`config.mk`:
```
export PLATFORM = asap7
export DESIGN_NAME = spin_control_input_flat
export DESIGN_NICKNAME = d
export VERILOG_FILES = /design/src/rtl/spin_control_input_pkg.sv /design/src/rtl/spin_control_input_if.sv /design/src/rtl/spin_control_input_debounce_filter.sv /design/src/rtl/spin_control_input.sv /design/src/flat_wrapper.sv
export SDC_FILE = /design/constraint.sdc
export NUM_CORES = 1
export LEC_CHECK = 0
export BUFFER_PORTS_ARGS = -buffer_cell BUFx2_ASAP7_75t_R
export CAP_MARGIN = 25
export CORE_MARGIN = 0.5
export CORE_UTILIZATION = 61
export CORNER = BC
export DETAILED_ROUTE_END_ITERATION = 12
export PLACE_DENSITY_LB_ADDON = 0.08
export SYNTH_ARGS = -nofsm -noshare
export SYNTH_HDL_FRONTEND = slang
export SYNTH_HIERARCHICAL = 1
export SYNTH_MINIMUM_KEEP_SIZE = 0
export SYNTH_SLANG_ARGS = --single-unit
export TNS_END_PERCENT = 30
```
`constraint.sdc`:
```
# times in ps, capacitances in fF
create_clock -name clk -period 240 [get_ports clk]
set_clock_uncertainty 10 [all_clocks]
set_input_delay 36 -clock clk [delete_from_list [all_inputs] [get_ports clk]]
set_output_delay 36 -clock clk [all_outputs]
set_load 5 [all_outputs]
```
`src/rtl/spin_control_input_pkg.sv`:
```
// Shared constants for the spinner front-panel input stage: quadrature
// state encodings, speed ceiling and the default debounce counter width.
package spin_control_input_pkg;

  localparam logic [1:0] Q00 = 2'b00;
  localparam logic [1:0] Q01 = 2'b01;
  localparam logic [1:0] Q11 = 2'b11;
  localparam logic [1:0] Q10 = 2'b10;

  localparam logic [2:0] SPEED_MAX = 3'd7;

  localparam int DEFAULT_DEBOUNCE_WIDTH = 16;

endpackage

```
`src/rtl/spin_control_input_if.sv`:
```
// Front-panel raw inputs and spinner control outputs bundled together.
// master = the side driving the panel pins, slave = the input stage.
interface spin_control_input_if;

  logic       enc_a;
  logic       enc_b;
  logic       btn;
  logic [2:0] speed_sel;
  logic       direction;
  logic       step_pulse;
  logic       enc_err;

  modport master (
    output enc_a, enc_b, btn,
    input  speed_sel, direction, step_pulse, enc_err
  );

  modport slave (
    input  enc_a, enc_b, btn,
    output speed_sel, direction, step_pulse, enc_err
  );

endinterface

```
`src/rtl/spin_control_input_debounce_filter.sv`:
```
// Two-flop synchroniser followed by a stability counter. The debounced
// output only follows the synchronised input after it has differed from
// the current debounced value for DEBOUNCE_MAX+1 consecutive cycles.
module spin_control_input_debounce_filter
  import spin_control_input_pkg::*;
#(
  parameter int DEBOUNCE_WIDTH = DEFAULT_DEBOUNCE_WIDTH
) (
  input  logic clk,
  input  logic reset,
  input  logic raw,
  output logic deb
);

  localparam logic [DEBOUNCE_WIDTH-1:0] DEBOUNCE_MAX = '1;

  logic                      sync_p0;
  logic                      sync_p1;
  logic [DEBOUNCE_WIDTH-1:0] cnt;

  // Stage p0/p1: bring the asynchronous pin into the clock domain.
  always_ff @(posedge clk) begin
    if (reset) begin
      sync_p0 <= 1'b0;
      sync_p1 <= 1'b0;
    end else begin
      sync_p0 <= raw;
      sync_p1 <= sync_p0;
    end
  end

  // Filter stage: count cycles of disagreement, accept once saturated.
  always_ff @(posedge clk) begin
    if (reset) begin
      cnt <= '0;
      deb <= 1'b0;
    end else if (sync_p1 == deb) begin
      cnt <= '0;
    end else if (cnt != DEBOUNCE_MAX) begin
      cnt <= cnt + 1'b1;
    end else begin
      deb <= sync_p1;
      cnt <= '0;
    end
  end

endmodule

```
`src/rtl/spin_control_input.sv`:
```
// Spinner control input stage: debounces encoder A/B and the pushbutton,
// decodes quadrature detents into a saturating 3-bit speed select and
// toggles direction on each button press. All outputs are registered.
module spin_control_input
  import spin_control_input_pkg::*;
#(
  parameter int         DEBOUNCE_WIDTH = DEFAULT_DEBOUNCE_WIDTH,
  parameter logic [2:0] SPEED_RESET    = 3'd4,
  parameter logic       DIR_RESET      = 1'b1
) (
  input  logic                 clk,
  input  logic                 reset,
  spin_control_input_if.slave  bus
);

  function automatic logic [2:0] sat_inc(input logic [2:0] v);
    return (v == SPEED_MAX) ? v : v + 3'd1;
  endfunction

  function automatic logic [2:0] sat_dec(input logic [2:0] v);
    return (v == 3'd0) ? v : v - 3'd1;
  endfunction

  logic       a_deb;
  logic       b_deb;
  logic       btn_deb;
  logic [1:0] cur_ab;
  logic [1:0] prev_ab;
  logic       btn_prev;
  logic       detent_cw;
  logic       detent_ccw;
  logic       quad_err;
  logic       btn_rise;
  logic [2:0] speed_q;
  logic       dir_q;
  logic       step_q;
  logic       err_q;

  spin_control_input_debounce_filter #(.DEBOUNCE_WIDTH(DEBOUNCE_WIDTH)) u_deb_a (
    .clk   (clk),
    .reset (reset),
    .raw   (bus.enc_a),
    .deb   (a_deb)
  );

  spin_control_input_debounce_filter #(.DEBOUNCE_WIDTH(DEBOUNCE_WIDTH)) u_deb_b (
    .clk   (clk),
    .reset (reset),
    .raw   (bus.enc_b),
    .deb   (b_deb)
  );

  spin_control_input_debounce_filter #(.DEBOUNCE_WIDTH(DEBOUNCE_WIDTH)) u_deb_btn (
    .clk   (clk),
    .reset (reset),
    .raw   (bus.btn),
    .deb   (btn_deb)
  );

  // A detent is the return to 00; which neighbour it came from gives the sense.
  assign cur_ab     = {a_deb, b_deb};
  assign detent_cw  = (prev_ab == Q10) && (cur_ab == Q00);
  assign detent_ccw = (prev_ab == Q01) && (cur_ab == Q00);
  assign quad_err   = ((prev_ab ^ cur_ab) == 2'b11);
  assign btn_rise   = btn_deb & ~btn_prev;

  // Output stage: register decode results, track previous encoder/button state.
  always_ff @(posedge clk) begin
    if (reset) begin
      prev_ab  <= Q00;
      btn_prev <= 1'b0;
      speed_q  <= SPEED_RESET;
      dir_q    <= DIR_RESET;
      step_q   <= 1'b0;
      err_q    <= 1'b0;
    end else begin
      prev_ab  <= cur_ab;
      btn_prev <= btn_deb;
      step_q   <= detent_cw | detent_ccw;
      err_q    <= quad_err;
      if (detent_cw) begin
        speed_q <= sat_inc(speed_q);
      end else if (detent_ccw) begin
        speed_q <= sat_dec(speed_q);
      end
      if (btn_rise) begin
        dir_q <= ~dir_q;
      end
    end
  end

  assign bus.speed_sel  = speed_q;
  assign bus.direction  = dir_q;
  assign bus.step_pulse = step_q;
  assign bus.enc_err    = err_q;

endmodule

```
`src/flat_wrapper.sv`:
```
// flat-port wrapper written by rule: the top's interface ports become plain ports
module spin_control_input_flat import spin_control_input_pkg::*;
#(
  parameter int         DEBOUNCE_WIDTH = DEFAULT_DEBOUNCE_WIDTH,
  parameter logic [2:0] SPEED_RESET    = 3'd4,
  parameter logic       DIR_RESET      = 1'b1
)
  (clk, reset, bus_enc_a, bus_enc_b, bus_btn, bus_speed_sel, bus_direction, bus_step_pulse, bus_enc_err);
  spin_control_input_if bus_i ();
  input  logic clk;
  input  logic reset;
  input wire logic [$bits(bus_i.enc_a)-1:0] bus_enc_a;
  input wire logic [$bits(bus_i.enc_b)-1:0] bus_enc_b;
  input wire logic [$bits(bus_i.btn)-1:0] bus_btn;
  output wire logic [$bits(bus_i.speed_sel)-1:0] bus_speed_sel;
  output wire logic [$bits(bus_i.direction)-1:0] bus_direction;
  output wire logic [$bits(bus_i.step_pulse)-1:0] bus_step_pulse;
  output wire logic [$bits(bus_i.enc_err)-1:0] bus_enc_err;
  assign bus_i.enc_a = bus_enc_a;
  assign bus_i.enc_b = bus_enc_b;
  assign bus_i.btn = bus_btn;
  assign bus_speed_sel = bus_i.speed_sel;
  assign bus_direction = bus_i.direction;
  assign bus_step_pulse = bus_i.step_pulse;
  assign bus_enc_err = bus_i.enc_err;
  spin_control_input #(.DEBOUNCE_WIDTH(DEBOUNCE_WIDTH), .SPEED_RESET(SPEED_RESET), .DIR_RESET(DIR_RESET)) u_core (.clk(clk), .reset(reset), .bus(bus_i));
endmodule
```
==> results of run 1 <==
-- cell usage in the layout, fill, tap and decap left out, types with 12 or more instances in the layout --
| cell type | count |
|---|---|
| AND2x4 | 15 |
| AND3x1 | 23 |
| AND3x2 | 15 |
| BUFx2 | 26 |
| DFFHQNx1 | 66 |
| INVx1 | 17 |
| NAND2x1 | 20 |
| OAI21x1 | 22 |
| OR3x4 | 12 |
| XOR2x2 | 15 |
-- worst min-delay path, stage by stage --
cell and delay, ps:
BUFx2 10, BUFx2 12, AND2x2 13
-- power breakdown --
group / switching, mW / internal (mW)
Combinational: 0.0106 / 0.00945
Clock: 0.141 / 0.176
Sequential: 0.00253 / 0.414
Total: 0.154 / 0.600
-- worst paths after layout --
kind                                        startpoint                      to  slack, ps  depth (start not counted)
worst min register to register  u_core/u_deb_b/sync_p0  u_core/u_deb_b/sync_p1         22                          1
worst min-delay path                         bus_enc_a  u_core/u_deb_a/sync_p0          3                          3
worst max-delay path             u_core/u_deb_b/cnt[1]   u_core/u_deb_b/cnt[0]         32                          4
worst max register to register   u_core/u_deb_b/cnt[1]   u_core/u_deb_b/cnt[0]         32                          4
-- registers in the layout, summed over array words and instances, names as in the netlist, 2 cells and up --
| name | count |
|---|---|
| u_core/u_deb_a/cnt | 16 |
| u_core/u_deb_b/cnt | 16 |
| u_core/u_deb_btn/cnt | 16 |
| u_core/bus.speed_sel | 3 |
| u_core/prev_ab | 2 |
-- cell usage after synthesis (all sizes together), types with 2 or more instances --
master / count
INV: 18
OA21: 4
XNOR2: 2
AND4: 4
OAI21: 22
OR3: 22
AOI21: 6
NAND2: 21
DFFHQN: 66
NOR2: 4
AND3: 38
BUF: 14
AND2: 24
OR5: 7
XOR2: 16
OR2: 3
OR4: 13
-- final cells by class --
class,count,area [um2]
clock buffers,15,1.779
well taps,62,1.808
multi-input cells,189,21.36
repair buffers,20,1.545
flip-flops and latches,66,19.25
inverters,18,0.8019
fillers,357,23.52
-- cells by family after synthesis --
group           Yosys count
simple gates            136
buf+inv                  32
flops                    66
xor+xnor                 18
compound gates           35
-- layer usage --
metal  share of wire (%)  vias to the layer above
M5                   2.5                        0
M4                   3.7                       19
M7                     0                        -
M6                     0                        0
M3                    48                       61
M2                    45                     1281
M1                     -                     1017
-- metrics by stage --
step / setup slack [ps] / util, % / total power [mW]
2_1_floorplan: 27.95 / - / 0.4484
3_3_place_gp: 35.47 / 63.48 / 0.4521
3_5_place_dp: 34.01 / 63.48 / 0.4523
4_1_cts: 33.83 / 66.43 / 0.7596
5_1_grt: 25.07 / 66.43 / 0.7720
6_report: 31.80 / 66.43 / 0.7544
==> impl_results.md, run 1 <==
- WL per Instance: 1.395 um
- Cell variety after synth: 31
- Vias per cell: 6.427
- Adder-Cell Fraction of Synth Area: 0%
- Layout cell share with drive strength beyond 1: 40.91%
- Maximum vdd drop: 4242 uV
- Synthesis Warnings: 36
- Share of flip-flops with an asynchronous set or reset: 0%
- Crit path DAT: 241 ps
- Die H: 9.416 um
- Initial Util: 61.69%
- Commonest register cell after synthesis: DFFHQNx1
- First-pass GRT wire length: 901 um
- Routed vias: 2,378
- Main combinational cell family by area after synthesis: simple AND/OR/NAND/NOR gates
- Period utilization: 86.75%
- Pin count of the biggest net entering global routing: 15
- Diode count: 0
- Total power divided by cell area: 16,210 mW/mm2
- Leak pwr: 30.86 nW
- Final std cells w/o fill: 370
- Worst slew pin tran: 53.38 ps
- Root Buffer: BUFx2
- Avg Inst Size Synth: 0.1506 um2
- H-tree levels: 3
- Status: complete, no violations
- M3 Track Usage GR: 14.28%
- Number of buffers created by CTS: 9
- Area contributors post-synth: DFFHQNx1 45%, OAI21x1 5.9%, XOR2x2 5.6%, AND2x4 5.1%, AND3x1 4.7%
- Yosys top cell area share: 44.53%
- Clock-pin slew on the worst setup and hold paths: 24 ps
- Post-CTS Resized: 0
- Hold buffers post-CTS: 4
- Core Area: 70.06 um2
- Synthesized-area fraction occupied by xor and xnor cells: 6.714%
- Mapped Cells: 287
- Worst min-delay path class: in2reg
- Die ar.: 88.66 um2
- Final hold viol count: 0
- Pins over their slew limit: 0
- Crit path largest cell delay: 50 ps
- Post-Syn Nets: 292
- Slowest-stage cell, CP: DFFHQNx1
- Post-route cell area: 46.54 um2
- Vias in the first global route: 2,248
- Simple-gate area share of the yosys netlist: 32.96%
- M2 Use GR: 19.08%
- Number of routed nets with antenna violations: 0
- Crit path cell chain: OR5x1 -> OR4x1 -> OA21x2 -> AND2x4
- Worst Hold Margin: 2.845 ps
- CP startpoint kind: flip-flop
- # rows: 31
- DIE WIDTH: 9.416 um
- Crit. End Element: flip-flop
- Register bit total from synthesis: 66
- GRT Util Overall: 7.934%
- Largest area contributor in the netlist: DFFHQNx1
- Max_slew headroom: 83.32%
- Routed WL: 516 um
- CP max FO: 14
- Gr busiest metal: M2
- Detailed placer's ending HPWL: 355.5 um
- CP bufs+invs: 0
- TNS Setup: 0 ps
- Dpl cell area: 44.47 um2
- CTS max path bufs: 2
- Post-synthesis sequential area ratio: 44.53%
- RSZ-0062 raised after global routing: false
- DRC viols: 0
- CP Class: reg2reg
- CP top delay family: simple AND/OR/NAND/NOR gates
- Sink Count: 66
- IO Count: 11
- CTS tree: built
- M4 wire length: 19 um
- DRT M2 WL: 234 um
- Skew-Pair Late Insertion Delay: 45 ps
- Post CTS Setup Buffer Count: 0
- PortBufs: 10
- Finish-stage setup viols: 0
- M4 Usage GRT: 2.195%
- M3 Routed Length: 248 um
- Starting DRC count in detailed routing: 81
- Area Growth Syn to Fin: 7.693%
- Max Clock Freq: 4.803 GHz
- Post-synthesis compound-gate area fraction: 9.750%
- DRT Pass-1 Iters: 3
- Placer Congestion: 0.5103
- Inst Count DP: 351
- MaxCap Viol Count: 0
- Grt total ovfl: 0
- CP required: 273 ps
- Clock period minus worst slack: 208.2 ps
- Cell Area, Synth: 43.22 um2
- Final nets: 309
Note: power is estimated with default switching activity, not from simulation.
==> inputs of run 2 (changes only) <==
--- a/config.mk
+++ b/config.mk
@@ -7,11 +7,12 @@
 export LEC_CHECK = 0
 export BUFFER_PORTS_ARGS = -buffer_cell BUFx2_ASAP7_75t_R
 export CAP_MARGIN = 25
-export CORE_MARGIN = 0.5
+export CORE_ASPECT_RATIO = 0.75
 export CORE_UTILIZATION = 61
 export CORNER = BC
 export DETAILED_ROUTE_END_ITERATION = 12
 export PLACE_DENSITY_LB_ADDON = 0.08
+export SETUP_SLACK_MARGIN = 5.0
 export SYNTH_ARGS = -nofsm -noshare
 export SYNTH_HDL_FRONTEND = slang
 export SYNTH_HIERARCHICAL = 1
==> impl_results.md, run 2 (synthesis gave the netlist of run 1 again) <==
- DRT M2 WL: 241 um
- Final std cells w/o fill: 363
- Die H: 9.289 um
- PortBufs: 10
- Number of routed nets with antenna violations: 0
- R2r setup slk: 32 ps
- Starting DRC count in detailed routing: 29
- WL per Instance: 1.427 um
- Routed WL: 518 um
- Worst R2R End: u_core/u_deb_a/cnt[8]
- CTS tree: built
- Worst path depth: 4
- Skew-Pair Late Insertion Delay: 45 ps
- Crit path cell chain: OR4x1 -> OR4x1 -> OA21x2 -> AND2x4
- Area Growth Syn to Fin: 6.512%
- CP startpoint kind: flip-flop
- Comb pwr share: 3.0%
- Post-CTS Resized: 0
- Sink Count: 66
- CP max FO: 14
- Pins over their slew limit: 0
- Leak pwr: 30.49 nW
- TNS Setup: 0 ps
- H-tree levels: 3
- Status: complete, no violations
- Crit. End Element: flip-flop
- Die ar.: 108.9 um2
- Total power divided by cell area: 15,050 mW/mm2
- Root Buffer: BUFx2
- Vias in the first global route: 2,154
- Maximum vdd drop: 4181 uV
- MaxCap Viol Count: 0
- First-pass GRT wire length: 885 um
- Internal power: 539.4 uW
- DRC viols: 0
- Max_slew headroom: 83.44%
- R2R cell count: 4
- Clock period minus worst slack: 208.0 ps
- Placer Congestion: 0.5156
- Switch share: 22.15%
- Core Area: 67.86 um2
- DRT Pass-1 Iters: 3
- Slowest-stage cell, CP: DFFHQNx1
- Finished Core Util: 67.83%
- Worst min-delay path class: in2reg
- Most common cell after layout, fill and taps aside: DFFHQNx1
- CP required: 273 ps
- Max Clock Freq: 4.808 GHz
- Worst Hold Depth: 3
- Register share of total power: 60.1%
- Hold_sp: bus_btn
- Initial Util: 63.69%
- Vias per cell: 6.598
- Post CTS Setup Buffer Count: 0
- Most common cell on crit path: OR4x1
- Reg-to-reg startpoint: u_core/u_deb_a/cnt[6]
- RSZ-0062 raised after global routing: false
- # rows: 26
- Finish-stage setup viols: 0
- Inst Count DP: 341
- Switching pwr: 153.4 uW
- Commonest non-fill, non-tap cells in the layout: 66 x DFFHQNx1, 28 x BUFx2, 23 x AND3x1
- Crit path DAT: 241 ps
- Number of buffers created by CTS: 9
- CP top delay family: simple AND/OR/NAND/NOR gates
- Layout cell share with drive strength beyond 1: 41.48%
- GRT Util Overall: 6.223%
- Crit path largest cell delay: 48 ps
- Detailed placer's ending HPWL: 373.8 um
- Routed vias: 2,395
- Hold endpoint: u_core/u_deb_btn/sync_p0
- Clock share of power: 36.9%
- IO Count: 11
- DIE WIDTH: 11.72 um
- M4 wire length: 29 um
- Worst slew pin tran: 53.00 ps
- M3 Routed Length: 236 um
- Final hold viol count: 0
- CP bufs+invs: 0
- CTS max path bufs: 2
- Pin count of the biggest net entering global routing: 15
- Period utilization: 86.66%
- CP Class: reg2reg
- Clock-pin slew on the worst setup and hold paths: 23 ps
- Grt total ovfl: 0
- Diode count: 0
- Final nets: 311
- Regs by FF count: u_core/u_deb_a/cnt x16, u_core/u_deb_b/cnt x16, u_core/u_deb_btn/cnt x16
==> run 2: worst register-to-register path: stages (launching register included) <==
cell      delay [ps]
DFFHQNx1          48
OR4x1             35
OR4x1             48
OA21x2            40
AND2x4            25
==> run 2: timing repair <==
item | in CTS | in global routing
endpoints found under the setup margin | 0 | 0
hold buffers | 4 | 2
hold endpoints to repair | 7 | 2
==> run 2: power groups by stage <==
stage          clock network (mW)  logic, mW  registers [mW]
2_1_floorplan                   0     0.0145           0.434
3_3_place_gp                    0     0.0186           0.434
3_5_place_dp                    0     0.0188           0.434
4_1_cts                     0.260     0.0202           0.417
5_1_grt                     0.272     0.0218           0.417
6_report                    0.256     0.0208           0.417
==> run 2: how the worst max path moves through the flow <==
stage / from / end / slack, ps
6_report: u_core/u_deb_a/cnt[6] / u_core/u_deb_a/cnt[8] / 32
5_1_grt: u_core/u_deb_a/cnt[6] / u_core/u_deb_a/cnt[8] / 28
4_1_cts: u_core/u_deb_a/cnt[6] / u_core/u_deb_a/cnt[8] / 34
3_5_place_dp: u_core/u_deb_b/cnt[6] / u_core/u_deb_b/cnt[1] / 34
3_3_place_gp: u_core/u_deb_b/cnt[1] / u_core/u_deb_b/cnt[1] / 34
2_1_floorplan: u_core/u_deb_a/cnt[0] / u_core/u_deb_a/cnt[13] / 28
==> run 2: through the flow <==
step                setup slack, ps  power (mW)  cell area [um2]  hold slack, ps
floorplan                     27.95      0.4484            43.22           20.73
global placement              34.26      0.4521            44.18           22.99
detailed placement            33.65      0.4523            44.18           23.05
CTS                           33.75      0.6964            45.88          0.8581
global route                  28.30      0.7107            46.03          0.2493
finish                        32.01      0.6928            46.03           3.481
==> run 2: layout make-up <==
cell class / instances / area (um2)
Clock buffer: 15 / 1.341
Sequential cell: 66 / 19.25
Tap cell: 52 / 1.516
Fill cell: 363 / 21.83
Multi-Input combinational cell: 189 / 21.36
Clock inverter: 1 / 0.07290
Timing Repair Buffer: 22 / 1.691
Inverter: 18 / 0.8019
==> run 2: routing by layer <==
layer	share of wire [%]	GRT usage, %	vias up
M1	-	-	1022
M5	1.9	2.079	0
M6	0	0	0
M4	5.6	3.317	16
M2	47	14.69	1296
M7	0	0	-
M3	46	10.65	61
